--- src/rtl/uart_pkg.sv ---
`default_nettype none
// ============================================================================
//  Module      : uart_pkg
//  Description : Shared UART types and constants (FSM states, prescale values,
//                parity encodings).
//  Revision    : 1.0 - initial release
// ============================================================================
package uart_pkg;

    typedef enum logic [2:0] {
        RX_IDLE   = 3'd0,
        RX_START  = 3'd1,
        RX_DATA   = 3'd2,
        RX_PARITY = 3'd3,
        RX_STOP   = 3'd4
    } rx_state_e;

    localparam logic [5:0] PRESCALE_8  = 6'd8;
    localparam logic [5:0] PRESCALE_16 = 6'd16;
    localparam logic [5:0] PRESCALE_32 = 6'd32;

    localparam logic PARITY_EVEN = 1'b0;
    localparam logic PARITY_ODD  = 1'b1;

    // Unsupported oversampling ratios fall back to the slowest-clock setting.
    function automatic logic [5:0] legal_prescale(input logic [5:0] p);
        if (p == PRESCALE_16 || p == PRESCALE_32) begin
            return p;
        end
        return PRESCALE_8;
    endfunction

endpackage
`default_nettype wire

--- src/rtl/rx_data_sampler.sv ---
`default_nettype none
// ============================================================================
//  Module      : rx_data_sampler
//  Description : Per-bit edge counter and three-sample mid-bit majority vote.
//  Revision    : 1.0 - initial release
// ============================================================================
module rx_data_sampler
    import uart_pkg::*;
(
    input  logic       clk_i,
    input  logic       rst_i,
    input  logic       rx_i,
    input  logic       start_i,
    input  logic       active_i,
    input  logic [5:0] prescale_i,
    output logic       bit_o,
    output logic       bit_done_o
);

    logic [5:0] cnt_q, cnt_d;
    logic [2:0] smp_q, smp_d;
    logic [5:0] w_half;
    logic [5:0] w_last;

    assign w_half = {1'b0, prescale_i[5:1]};
    assign w_last = prescale_i - 6'd1;

    // The start-detection cycle itself is edge count 0, so counting resumes at 1.
    always_comb begin
        cnt_d = '0;
        smp_d = smp_q;
        if (start_i) begin
            cnt_d = 6'd1;
            smp_d = '0;
        end else if (active_i) begin
            cnt_d = (cnt_q == w_last) ? 6'd0 : cnt_q + 6'd1;
            if (cnt_q == w_half - 6'd1) smp_d[0] = rx_i;
            if (cnt_q == w_half)        smp_d[1] = rx_i;
            if (cnt_q == w_half + 6'd1) smp_d[2] = rx_i;
        end
    end

    always_ff @(posedge clk_i) begin
        if (rst_i) begin
            cnt_q <= '0;
            smp_q <= '0;
        end else begin
            cnt_q <= cnt_d;
            smp_q <= smp_d;
        end
    end

    assign bit_o      = (smp_q[0] & smp_q[1]) | (smp_q[0] & smp_q[2]) | (smp_q[1] & smp_q[2]);
    assign bit_done_o = active_i && (cnt_q == w_last);

endmodule
`default_nettype wire

--- src/rtl/uart_rx_top.sv ---
`default_nettype none
// ============================================================================
//  Module      : uart_rx_top
//  Description : Oversampling UART receiver, LSB-first, optional parity
//                (compiled in with UART_RX_PARITY_EN) and stop-bit check.
//  Revision    : 1.0 - initial release
// ============================================================================
module uart_rx_top
    import uart_pkg::*;
#(
    parameter int DATA_WIDTH = 8
) (
    input  logic                  CLK,
    input  logic                  RST,
    input  logic                  RX_IN,
    input  logic [5:0]            prescale,
    input  logic                  PAR_EN,
    input  logic                  PAR_TYP,
    output logic [DATA_WIDTH-1:0] P_DATA,
    output logic                  data_valid,
    output logic                  parity_error,
    output logic                  stop_error
);

    localparam int BCW = (DATA_WIDTH > 1) ? $clog2(DATA_WIDTH) : 1;
    localparam logic [BCW-1:0] LAST_BIT = BCW'(DATA_WIDTH - 1);

    rx_state_e             state_q, state_d;
    logic [5:0]            prescale_q, prescale_d;
    logic [BCW-1:0]        bit_cnt_q, bit_cnt_d;
    logic [DATA_WIDTH-1:0] shift_q, shift_d;
    logic [DATA_WIDTH-1:0] p_data_q, p_data_d;
    logic                  valid_q, valid_d;
    logic                  serr_q, serr_d;
    logic                  w_start;
    logic                  w_active;
    logic                  w_bit;
    logic                  w_bit_done;

`ifdef UART_RX_PARITY_EN
    logic par_en_q, par_en_d;
    logic par_typ_q, par_typ_d;
    logic par_flag_q, par_flag_d;
    logic perr_q, perr_d;
`else
    logic unused_par_cfg;
    assign unused_par_cfg = PAR_EN ^ PAR_TYP;
`endif

    assign w_active = (state_q != RX_IDLE);

    rx_data_sampler u_sampler (
        .clk_i      (CLK),
        .rst_i      (RST),
        .rx_i       (RX_IN),
        .start_i    (w_start),
        .active_i   (w_active),
        .prescale_i (prescale_q),
        .bit_o      (w_bit),
        .bit_done_o (w_bit_done)
    );

    always_comb begin
        state_d    = state_q;
        prescale_d = prescale_q;
        bit_cnt_d  = bit_cnt_q;
        shift_d    = shift_q;
        p_data_d   = p_data_q;
        valid_d    = 1'b0;
        serr_d     = 1'b0;
        w_start    = 1'b0;
`ifdef UART_RX_PARITY_EN
        par_en_d   = par_en_q;
        par_typ_d  = par_typ_q;
        par_flag_d = par_flag_q;
        perr_d     = 1'b0;
`endif
        case (state_q)
            RX_IDLE: begin
                if (!RX_IN) begin
                    w_start    = 1'b1;
                    state_d    = RX_START;
                    prescale_d = legal_prescale(prescale);
                    bit_cnt_d  = '0;
`ifdef UART_RX_PARITY_EN
                    par_en_d   = PAR_EN;
                    par_typ_d  = PAR_TYP;
                    par_flag_d = 1'b0;
`endif
                end
            end
            RX_START: begin
                // A high majority at the end of the start bit means a line glitch.
                if (w_bit_done) begin
                    state_d = w_bit ? RX_IDLE : RX_DATA;
                end
            end
            RX_DATA: begin
                if (w_bit_done) begin
                    shift_d = {w_bit, shift_q[DATA_WIDTH-1:1]};
                    if (bit_cnt_q == LAST_BIT) begin
                        bit_cnt_d = '0;
`ifdef UART_RX_PARITY_EN
                        state_d   = par_en_q ? RX_PARITY : RX_STOP;
`else
                        state_d   = RX_STOP;
`endif
                    end else begin
                        bit_cnt_d = bit_cnt_q + 1'b1;
                    end
                end
            end
`ifdef UART_RX_PARITY_EN
            RX_PARITY: begin
                if (w_bit_done) begin
                    par_flag_d = (w_bit != ((^shift_q) ^ (par_typ_q == PARITY_ODD)));
                    state_d    = RX_STOP;
                end
            end
`endif
            RX_STOP: begin
                if (w_bit_done) begin
                    state_d = RX_IDLE;
                    serr_d  = ~w_bit;
`ifdef UART_RX_PARITY_EN
                    perr_d  = par_flag_q;
                    if (w_bit && !par_flag_q) begin
                        valid_d  = 1'b1;
                        p_data_d = shift_q;
                    end
`else
                    if (w_bit) begin
                        valid_d  = 1'b1;
                        p_data_d = shift_q;
                    end
`endif
                end
            end
            default: state_d = RX_IDLE;
        endcase
    end

    always_ff @(posedge CLK) begin
        if (RST) begin
            state_q    <= RX_IDLE;
            prescale_q <= PRESCALE_8;
            bit_cnt_q  <= '0;
            shift_q    <= '0;
            p_data_q   <= '0;
            valid_q    <= 1'b0;
            serr_q     <= 1'b0;
        end else begin
            state_q    <= state_d;
            prescale_q <= prescale_d;
            bit_cnt_q  <= bit_cnt_d;
            shift_q    <= shift_d;
            p_data_q   <= p_data_d;
            valid_q    <= valid_d;
            serr_q     <= serr_d;
        end
    end

`ifdef UART_RX_PARITY_EN
    always_ff @(posedge CLK) begin
        if (RST) begin
            par_en_q   <= 1'b0;
            par_typ_q  <= PARITY_EVEN;
            par_flag_q <= 1'b0;
            perr_q     <= 1'b0;
        end else begin
            par_en_q   <= par_en_d;
            par_typ_q  <= par_typ_d;
            par_flag_q <= par_flag_d;
            perr_q     <= perr_d;
        end
    end
    assign parity_error = perr_q;
`else
    assign parity_error = 1'b0;
`endif

    assign P_DATA     = p_data_q;
    assign data_valid = valid_q;
    assign stop_error = serr_q;

endmodule
`default_nettype wire

--- config.mk ---
export PLATFORM = ihp-sg13g2
export DESIGN_NAME = uart_rx_top
export DESIGN_NICKNAME = d
export VERILOG_FILES = /design/src/rtl/uart_pkg.sv /design/src/rtl/rx_data_sampler.sv /design/src/rtl/uart_rx_top.sv
export SDC_FILE = /design/constraint.sdc
export NUM_CORES = 1
export LEC_CHECK = 0
export BUFFER_PORTS_ARGS = -buffer_cell sg13g2_buf_2
export CAP_MARGIN = 20
export CORE_ASPECT_RATIO = 1.25
export CORE_MARGIN = 18
export CORE_UTILIZATION = 25
export DETAILED_ROUTE_END_ITERATION = 16
export PLACE_DENSITY_LB_ADDON = 0.05
export SLEW_MARGIN = 5
export SYNTH_ARGS = -nofsm -noshare
export SYNTH_HDL_FRONTEND = slang
export SYNTH_SLANG_ARGS = --single-unit
--- constraint.sdc ---
create_clock -name CLK -period 1.07 [get_ports CLK]
set_input_delay 0 -clock CLK [delete_from_list [all_inputs] [get_ports CLK]]
set_output_delay 0 -clock CLK [all_outputs]
set_load 0.1 [all_outputs]
Yosys cells after proc, flatten, opt, wreduce, memory -nomap -nowiden
Index checks and enable logic that the tools add are counted.
W data, S select, Z words.
- add/subtract/negate cells: 5
- multipliers: 0
- divide/modulo/power cells: 0
- order comparisons: 0
- equality and inequality tests: 15
- shift operators: 0
- muxes and demuxes: 22
- bitwise logic cells: 10
- reduce and logical (&&, ||, !) cells: 16
- operators by type and width (kind ; count):
    $mux W3 ; 8
    $eq A6 B6 Y1 ; 3
    $mux W6 ; 2
    $pmux W3 S4 ; 1
    $reduce_and A2 Y1 ; 5
    $mux W1 ; 9
    $add A5 B1 Y6 const B ; 1
    $add A6 B1 Y6 const B ; 1
    $eq A3 B3 Y1 const B ; 2
    $eq A6 B5 Y1 ; 1
    $eq A6 B5 Y1 const B ; 1
    $eq A6 B6 Y1 const B ; 1
    $ne A2 B1 Y1 const B ; 3
    $pmux W3 S2 ; 1
    $reduce_and A3 Y1 ; 2
    $sub A5 B1 Y6 const B ; 1
    $sub A6 B1 Y6 const B ; 1
    $not A1 Y1 ; 5
    $reduce_and A5 Y1 ; 1
    $ne A2 B2 Y1 const B ; 2
    $reduce_or A4 Y1 ; 1
    $add A3 B1 Y3 const B ; 1
    $and A1 B1 Y1 ; 3
    $eq A3 B1 Y1 const B ; 1
    10 further kinds ; 11
- flip-flop bits (word level): 39
- latch bits: 0
- memory bits (writable): 0
- memory bits (read-only): 0
- input port bits: 11
- logic and storage cells: 80
- memories: 0

Logic depth before layout (Yosys ltp)
Gate-level depths: netlist (run 1).
- word-level depth: 6
- depth in mapped cells: 8

By module
From an unflattened synthesis (run 1), not the netlist that was laid out.
- cells, all modules: 260
- area total of the unflattened synthesis: 4107.8 um^2
- by module, submodules not included (module ; instances ; cells an instance ; area an instance (um^2) ; sequential area each (um^2)):
    uart_rx_top ; 1 ; 138 ; 2365.9 ; 1322.7
    rx_data_sampler ; 1 ; 122 ; 1741.8 ; 440.9

Least setup slack after synthesis (run 1)
Ideal clock, no wire load.
- path kind: register to register
- from: reg prescale_q[4]
- to: reg p_data_q[7], in the netlist P_DATA[7]
- setup time: 0.126 ns
- data arrival time: 1.065 ns
- required time: 0.944 ns
- path slack: -0.121 ns
- cell stages (with the launch flop): 8
- path through: dfrbpq_1 > xnor2_1 > a221oi_1 > buf_4 > nor4_2 > buf_8 > nand2b_1 > a21oi_2
- longest elaborated chain between the ends: 4
- ends and longest elaborated chain (element ; RTL line ; source):
    start, declared ; uart_rx_top.sv:29 ; logic [5:0] prescale_q, prescale_d;
    start signal, assigned ; uart_rx_top.sv:154 ; prescale_q <= prescale_d;
    $sub A6 B1 Y6 ; rx_data_sampler.sv:26 ; assign w_last = prescale_i - 6'd1;
    $eq A6 B6 Y1 ; rx_data_sampler.sv:54 ; assign bit_done_o = active_i && (cnt_q == w_last);
    $logic_and A1 B1 Y1 ; rx_data_sampler.sv:54 ;
    $reduce_and A3 Y1 (no source line) ; n/a ;
    end signal, assigned ; uart_rx_top.sv:157 ; p_data_q <= p_data_d;
    end, declared ; uart_rx_top.sv:32 ; logic [DATA_WIDTH-1:0] p_data_q, p_data_d;
No other way between the ends.
A chain may end at the register's enable or synchronous reset.

Final worst setup path (run 1)
- from: reg prescale_q[4]
- to: reg p_data_q[1], in the netlist P_DATA[1]
The elaborated chain is that of the path after synthesis.

==> impl_results.md, run 1 <==
- Status: finished with violations
- Violations in the final reports: negative setup slack
- Routed length per instance: 20.1 um
- Die width: 143 um
- PwrDens: 559 nW/um2
- DRC violation total after the first TritonRoute iteration: 59
- Maximum ir drop on the vdd rail: 5.27 mV
- Number of cells produced by synthesis: 221
- Std-Cell Rows: 35
- Data required time of the worst path: 1180 ps
- Area Overhead vs Synth: 32.0%
- Biggest area consumer among synthesized cells: sg13g2_dfrbpq_1
- RSZ-0062 raised after global routing: yes
- Number of antenna violations at the first check in global routing: 0
- Total negative slack for setup checks: -960 ps
- Worst-margin pin slew: 262 ps
- Post-synthesis cell area: 3610 um2
- Detail-routed via count per cell: 5.01
- Avg Synthesized Cell Area: 16.3 um2
- Number of cells after detailed placement: 319
- Maximum number of pins on one net before global-route repair: 9
- Diode insertion count for antenna repair: 0
- Max Buffers Root-to-Sink: 2
- Max FO, Critical Path: 8
- Hpwl dp: 5390 um
- Starting Density: 0.255
- Cells taking the most area after synthesis: sg13g2_dfrbpq_1 (49%), sg13g2_a21oi_1 (5.3%), sg13g2_nand2_1 (4.8%)
- Leftover overflow at the end of global routing: 0
- Setup crit start kind: flip-flop
- Max-cap violation count: 0
- Total clock buffers created by CTS: 9
- All-Layer GR Usage: 0.0430
- PnR Total Power: 2.66 mW
- Number of fillers in the final layout: 970
- Antenna Nets Post-Route: 0
- Top Ports: 22
- Wire length after detailed routing: 6970 um
- Clock-pin transition on the worst setup and hold timing paths: 40 ps
- Share of the clock period used by the worst path after layout: 1.07
- Via count of the routed design: 1737
- Time the worst path needs with I/O delays and setup: 1140 ps
- Critical Setup Path Class: flip-flop to flip-flop
- Core Footprint: 14200 um2
- Worst Setup Slack, final: -73.4 ps
- Final count of pins violating max slew: 0
- Number of tap instances: 0
- Fraction of the yosys area taken by sequential cells: 0.488
- Final hold vios: 0
- Net count reported at finish: 353
- Skew-Pair Late Insertion Delay: 230 ps
- First-pass GRT wire length: 11500 um
- Count of non-filler cells in the finished layout: 347
- Share of the synthesized area in the top cell type: 0.488
- Number of H-tree levels: 3
- Sort of element at the end of the critical path: flip-flop
- Share of cells above drive strength 1: 0.219
- Total of endpoints with negative setup slack in the final report: 25
- GPL Wtd Cong: 0.454
- Pins over their fanout limit: 0
- TritonCTS clock tree: done
- Tightest Hold Check Type: input pin to flip-flop
- Height of the die: 170 um
- Area enclosed by the die boundary: 24400 um2
- Highest clock rate: 875 MHz
- Pleak: 597 nW
- Footprint of the flip-flops and latches: 1780 um2
- Clock skew after layout: 6.39 ps
- Number of distinct standard cells referenced by the synthesized netlist: 34
- Synthesis-stage register bit count: 36
- Area taken by multi-input logic gates: 1720 um2
- Buffers added on ports: 18
- Critical Path AT: 1260 ps
- Number of clock sinks: 36
- Number of global-route vias before repair: 1858
- Warning count from the yosys run: 1
- Clk root buf: sg13g2_buf_4
- Residual DRC count: 0
- Max-slew headroom: 0.896
- 1st-pass router iterations: 4
-- cell families after synthesis --
group / Yosys count / share of synthesized area
xor gates and xnor gates: 11 / 0.0442
other: 2 / 0.00402
AOI/OAI and AO/OA: 39 / 0.108
and+or+nand+nor: 103 / 0.261
DFF: 36 / 0.488
buffers and inverters: 23 / 0.0593
muxes: 7 / 0.0352
-- synthesized netlist by cell type --
| cell | count |
|---|---|
| sg13g2_dfrbpq_1 | 36 |
| sg13g2_nand2_1 | 24 |
| sg13g2_a21oi_1 | 21 |
| sg13g2_nor2b_1 | 16 |
| sg13g2_nand2b_1 | 14 |
| sg13g2_nor2_1 | 11 |
| sg13g2_inv_1 | 10 |
| sg13g2_o21ai_1 | 10 |
| sg13g2_xnor2_1 | 8 |
| sg13g2_buf_1 | 7 |
| sg13g2_mux2_1 | 7 |
| sg13g2_nor3_1 | 7 |
| sg13g2_nand3b_1 | 5 |
| sg13g2_nor4_1 | 5 |
| sg13g2_and2_1 | 4 |
| sg13g2_nand3_1 | 4 |
| sg13g2_a221oi_1 | 3 |
| sg13g2_buf_8 | 3 |
| sg13g2_nand4_1 | 3 |
| sg13g2_or2_1 | 3 |
| sg13g2_xor2_1 | 3 |
| sg13g2_a21oi_2 | 2 |
| sg13g2_a22oi_1 | 2 |
| sg13g2_buf_4 | 2 |
| sg13g2_or4_1 | 2 |
| sg13g2_a21o_1 | 1 |
| sg13g2_buf_2 | 1 |
| sg13g2_nand2_2 | 1 |
| sg13g2_nor2_2 | 1 |
| sg13g2_nor3_2 | 1 |
| sg13g2_nor4_2 | 1 |
| sg13g2_or3_2 | 1 |
| sg13g2_tiehi | 1 |
| sg13g2_tielo | 1 |
-- final timing paths --
kind	end	from	cells after the start	slack, ps
min reg2reg	P_DATA[3]	shift_q[3]	2	290
max	P_DATA[1]	prescale_q[4]	7	-70
min	prescale_q[4]	prescale[0]	4	20
max reg2reg	P_DATA[1]	prescale_q[4]	7	-70
-- flip-flops by register name, summed over array words and instances (netlist names) --
name,cells
P_DATA,8
shift_q,8
u_sampler.cnt_q,6
bit_cnt_q,3
prescale_q,3
state_q,3
u_sampler.smp_q,3
data_valid,1
stop_error,1
-- routing by layer --
| layer | global-route usage | vias to the layer above | routed length, um |
|---|---|---|---|
| Metal5 | 0 | - | 0 |
| Metal1 | - | 987 | - |
| Metal4 | 0 | 0 | 47 |
| Metal3 | 0.0630 | 10 | 2700 |
| Metal2 | 0.115 | 740 | 4230 |
-- per-stage QoR --
step	hold WS, ps	worst slack (ps)	util	cell area [um2]
2_1_floorplan	105	-90.4	-	3890
3_3_place_gp	212	-150	0.307	4340
3_5_place_dp	208	-147	0.307	4340
4_1_cts	4.11	-110	0.330	4680
5_1_grt	16.8	-200	0.337	4770
6_report	18.2	-73.4	0.337	4770
-- where the power goes --
group,switching (mW),internal [mW]
Combinational,0.0755,0.0474
Sequential,0.00389,1.82
Clock,0.362,0.351
Total,0.441,2.22
-- layout by cell type, fill, tap and decap left out, types with 6 or more instances in the layout --
cell	count
sg13g2_buf_1	54
sg13g2_tiehi	36
sg13g2_buf_2	29
sg13g2_dfrbpq_1	27
sg13g2_nand2_1	19
sg13g2_a21oi_1	16
sg13g2_nor2b_1	15
sg13g2_inv_1	14
sg13g2_nand2b_1	14
sg13g2_buf_4	12
sg13g2_nor2_1	11
sg13g2_o21ai_1	10
sg13g2_dfrbpq_2	9
sg13g2_xnor2_1	8
sg13g2_a21oi_2	7
sg13g2_mux2_1	7
sg13g2_nand2_2	6
-- worst max-delay path, stage by stage (launching register included) --
cell and delay [ps]:
sg13g2_dfrbpq_2 210, sg13g2_buf_1 80, sg13g2_nor2_2 90, sg13g2_a21oi_2 130
sg13g2_nor4_2 220, sg13g2_buf_4 170, sg13g2_nand2b_1 90, sg13g2_a21oi_2 60
-- timing repair --
action                                 4_1_cts  5_1_grt
pin swaps                                    8       19
hold buffers                                 4        0
setup endpoints to repair                   28       33
setup buffers                                9        3
resized for setup                            9       18
endpoints found under the hold margin        5        0
-- final cells by class --
class | count | area share
flip-flops and latches | 36 | 0.373
multi-input cells | 160 | 0.362
repair buffers | 88 | 0.161
tie cells | 37 | 0.0563
clock buffers | 12 | 0.0320
inverters | 10 | 0.0114
clock inverters | 4 | 0.00457
No activity file was read; power rests on OpenSTA's default activity.
==> run 2: changes to the inputs <==
Settings changed: CORE_MARGIN 18 to default, MAX_ROUTING_LAYER from default to Metal4.
==> impl_results.md, run 2 (synthesis results as in run 1) <==
- 1st-pass router iterations: 4
- Critical register-to-register path endpoint: data_valid
- Maximum number of pins on one net before global-route repair: 9
- Number of clock sinks: 36
- Via count of the routed design: 1772
- Antenna Nets Post-Route: 0
- Total clock buffers created by CTS: 9
- Core Footprint: 14200 um2
- Max-cap violation count: 0
- Number of cells traversed by the worst register-to-register path: 8
- Diode insertion count for antenna repair: 0
- Share of the clock period used by the worst path after layout: 1.10
- Worst hold margin: 290 ps
- Clock-pin transition on the worst setup and hold timing paths: 50 ps
- Number of global-route vias before repair: 1851
- Final count of pins violating max slew: 0
- Number of antenna violations at the first check in global routing: 0
- Worst-margin pin slew: 262 ps
- Std-Cell Rows: 35
- Max Buffers Root-to-Sink: 2
- DRC violation total after the first TritonRoute iteration: 94
- Detail-routed via count per cell: 4.95
- Critical Path AT: 1280 ps
- Sort of element at the end of the critical path: flip-flop
- Buffers added on ports: 18
- Top Ports: 22
- Leftover overflow at the end of global routing: 0
- Pins over their fanout limit: 0
- Status: finished with violations
- FF-to-FF Start: prescale_q[5]
- GPL Wtd Cong: 0.557
- Violations in the final reports: negative setup slack
- Startpoint of the most critical hold path: shift_q[3]
- Number of cells traversed by the worst hold path: 2
- Number of fillers in the final layout: 970
- Area Overhead vs Synth: 38.9%
- Time the worst path needs with I/O delays and setup: 1180 ps
- PwrDens: 529 nW/um2
- Worst Setup Slack, final: -111 ps
- Number of H-tree levels: 3
- Wire length after detailed routing: 7010 um
- Clk root buf: sg13g2_buf_4
- Residual DRC count: 0
- Max FO, Critical Path: 5
- Data required time of the worst path: 1170 ps
- Skew-Pair Late Insertion Delay: 230 ps
- Commonest cells after routing, fill and taps aside: sg13g2_buf_1 (57), sg13g2_tiehi (36), sg13g2_dfrbpq_1 (27), sg13g2_buf_2 (27), sg13g2_nand2_1 (18)
- Critical Setup Path Class: flip-flop to flip-flop
- Die width: 142 um
- TritonCTS clock tree: done
- Hold Path End: P_DATA[3]
- RSZ-0062 raised after global routing: yes
- Share of cells above drive strength 1: 0.229
- First-pass GRT wire length: 11500 um
- Hpwl dp: 5330 um
- Area enclosed by the die boundary: 24100 um2
- PnR Total Power: 2.66 mW
- Pleak: 586 nW
- Height of the die: 169 um
- Register-to-register setup slack: -110 ps
- Highest clock rate: 847 MHz
- Setup crit start kind: flip-flop
- Most common cell after layout, fill and taps aside: sg13g2_buf_1
- Number of tap instances: 0
- Tightest Hold Check Type: flip-flop to flip-flop
- Net count reported at finish: 364
- Starting Density: 0.255
- Maximum ir drop on the vdd rail: 4.41 mV
- Max-slew headroom: 0.896
- All-Layer GR Usage: 0.0602
- Clock skew after layout: 10.6 ps
- Total of endpoints with negative setup slack in the final report: 27
- Routed length per instance: 19.6 um
- Final hold vios: 0
## run 2: critical path, stage by stage (launching register included)
cell,delay [ps]
sg13g2_dfrbpq_2,210
sg13g2_xor2_1,140
sg13g2_a221oi_1,60
sg13g2_buf_2,120
sg13g2_buf_1,90
sg13g2_buf_8,80
sg13g2_or3_2,200
sg13g2_buf_1,90
sg13g2_nor3_2,60
## run 2: worst max-delay path by stage
stage / from / end / slack [ps] / depth (start not counted)
6_report: prescale_q[5] / data_valid / -110 / 8
5_1_grt: prescale_q[4] / P_DATA[4] / -210 / 8
4_1_cts: prescale_q[4] / P_DATA[5] / -130 / 8
3_5_place_dp: prescale_q[3] / P_DATA[6] / -110 / 8
3_3_place_gp: prescale_q[5] / P_DATA[6] / -130 / 8
2_1_floorplan: u_sampler.cnt_q[4] / P_DATA[7] / -90 / 7
## run 2: metal layers
metal   vias to the layer above  routed length [um]  share of wire  track usage
Metal1                     1007                   -              -            -
Metal2                      750                4270           0.61        0.117
Metal3                       15                2680           0.38       0.0630
Metal4                        0                  58         0.0083            0
Metal5                        -                   0              0            -
## run 2: through the flow
step           setup TNS [ps]   util  std cells  worst slack (ps)  instance area (um2)
3_5_place_dp            -1770  0.314        324              -114                 4450
5_1_grt                 -4780  0.354        358              -210                 5020
6_report                -1950  0.354        358              -111                 5020
2_1_floorplan            -644      -        256             -90.4                 3890
3_3_place_gp            -1970  0.314        324              -129                 4450
4_1_cts                 -1970  0.343        351              -130                 4850
## run 2: power by group
group          switching, mW  total [mW]  internal [mW]
sequential           0.00332        1.83           1.82
combinational         0.0789       0.137         0.0579
clock                  0.341       0.693          0.351
total                  0.423        2.66           2.23
## run 2: timing repair
action	CTS	global route
hold buffers	8	0
setup buffers	3	8
cloned	0	0
resized for setup	15	22
setup endpoints to repair	27	35
endpoints found under the hold margin	5	0
pin swaps	9	14
## run 2: final cells by class
cell class,instances,area (um2),area share
Sequential cell,36,1780,0.355
Multi-Input combinational cell,160,1730,0.345
Timing Repair Buffer,99,1010,0.201
Tie cell,37,269,0.0535
Clock buffer,12,152,0.0304
Inverter,10,54.4,0.0109
Clock inverter,4,21.8,0.00434
==> run 3: changes to the inputs <==
Settings changed: CORE_UTILIZATION 25 to 52.
==> impl_results.md, run 3 (synthesis results as in run 1) <==
- Data required time of the worst path: 1180 ps
- Maximum ir drop on the vdd rail: 8.64 mV
- Critical register-to-register path endpoint: P_DATA[0]
- Layer with the highest usage: Metal2
- Crit path from: u_sampler.cnt_q[4]
- Starting Density: 0.538
- Final count of pins violating max slew: 0
- Tightest Hold Check Type: input pin to flip-flop
- Critical Setup Path Class: flip-flop to flip-flop
- Most common cell after layout, fill and taps aside: sg13g2_buf_1
- FF-to-FF Start: u_sampler.cnt_q[4]
- Pins over their fanout limit: 0
- Highest clock rate: 869 MHz
- Diode insertion count for antenna repair: 0
- Detail-routed via count per cell: 5.14
- Register-to-register setup slack: -80 ps
- Setup crit start kind: flip-flop
- PwrDens: 539 nW/um2
- Max-cap violation count: 0
- Clk root buf: sg13g2_buf_4
- Violations in the final reports: negative setup slack
- Number of tap instances: 0
- Buffers added on ports: 18
- Residual DRC count: 0
- Std-Cell Rows: 24
- Share of cells above drive strength 1: 0.243
- Total of endpoints with negative setup slack in the final report: 30
- Number of H-tree levels: 3
- Setup crit end: P_DATA[0]
- TritonCTS clock tree: done
- Skew-Pair Late Insertion Delay: 220 ps
- PnR Total Power: 2.62 mW
- Number of antenna violations at the first check in global routing: 0
- Die width: 110 um
- Routed length per instance: 18.4 um
- GPL Wtd Cong: 0.567
- Time the worst path needs with I/O delays and setup: 1150 ps
- Worst Setup Slack, final: -80.1 ps
- Net count reported at finish: 351
- Max Buffers Root-to-Sink: 2
- Antenna Nets Post-Route: 0
- Leftover overflow at the end of global routing: 0
- First-pass GRT wire length: 10200 um
- Number of cells traversed by the worst register-to-register path: 8
- Number of global-route vias before repair: 1769
- Global-route Metal4 utilization: 0.00252
- Clock-pin transition on the worst setup and hold timing paths: 40 ps
- Hpwl dp: 4670 um
- Metal3 usage in global routing: 0.0860
- Sort of element at the end of the critical path: flip-flop
- Maximum number of pins on one net before global-route repair: 9
- Top Ports: 22
- Worst-margin pin slew: 288 ps
- Commonest cells after routing, fill and taps aside: sg13g2_buf_1 (47), sg13g2_tiehi (36), sg13g2_buf_2 (31)
- Number of clock sinks: 36
- Post-layout utilization of the core: 0.724
- Share of the clock period used by the worst path after layout: 1.07
- Clock skew after layout: 4.80 ps
- Core Footprint: 6710 um2
- Critical Path AT: 1260 ps
- 1st-pass router iterations: 4
- Status: finished with violations
- Via count of the routed design: 1774
- Area enclosed by the die boundary: 14000 um2
- GR Layer Usage Metal2: 0.199
- Total clock buffers created by CTS: 9
- DRC violation total after the first TritonRoute iteration: 124
- Final hold vios: 0
- Height of the die: 128 um
- RSZ-0062 raised after global routing: yes
- Max FO, Critical Path: 8
- Number of cells traversed by the worst hold path: 3
- Wire length after detailed routing: 6350 um
- Area Overhead vs Synth: 34.5%
- Pleak: 138 nW
- All-Layer GR Usage: 0.0947
- Max-slew headroom: 0.885
-- run 3: per-layer routing --
layer	share of wire	wire [um]
Metal5	0	0
Metal4	0.034	215
Metal3	0.35	2200
Metal2	0.62	3940
-- run 3: layout make-up --
class / instances / area (um2)
fill: 341 / 1850
sequential: 36 / 1780
multi-input combinational: 160 / 1740
timing repair buffer: 86 / 842
tie: 37 / 269
clock buffer: 12 / 152
inverter: 10 / 54.4
clock inverter: 4 / 21.8
-- run 3: critical path, stage by stage (launching register included) --
cell and delay (ps):
sg13g2_dfrbpq_2 210, sg13g2_buf_2 90, sg13g2_buf_1 60, sg13g2_and2_2 110
sg13g2_a21oi_2 90, sg13g2_nor4_2 160, sg13g2_buf_4 180, sg13g2_nand2b_1 90
sg13g2_a21oi_2 50
-- run 3: through the flow --
stage	setup slack, ps	cell area, um2	hold slack, ps	TNS (ps)	std cells
2_1_floorplan	-90.4	3890	105	-644	256
3_3_place_gp	-98.4	4350	205	-1270	313
3_5_place_dp	-101	4350	207	-1070	313
4_1_cts	-84.0	4760	7.40	-1340	344
5_1_grt	-160	4860	15.8	-3540	345
6_report	-80.1	4860	18.0	-1430	345
-- run 3: where the power goes --
group	switching, mW	total (mW)	internal (mW)
sequential	0.00403	1.83	1.82
clock	0.327	0.678	0.351
combinational	0.0726	0.115	0.0421
-- run 3: what timing repair did --
item | in CTS | in global routing
gates resized for setup | 20 | 17
pin swaps | 14 | 14
setup buffers | 14 | 5
endpoints found under the setup margin | 25 | 30
hold buffers | 3 | 0
endpoints found under the hold margin | 5 | 0
-- run 3: worst min path at each step --
stage | startpoint | end
6_report | RST | state_q[0]
4_1_cts | prescale[0] | prescale_q[5]
3_5_place_dp | RX_IN | u_sampler.smp_q[1]
5_1_grt | prescale[0] | prescale_q[5]
2_1_floorplan | RX_IN | u_sampler.smp_q[1]
3_3_place_gp | RX_IN | u_sampler.smp_q[1]
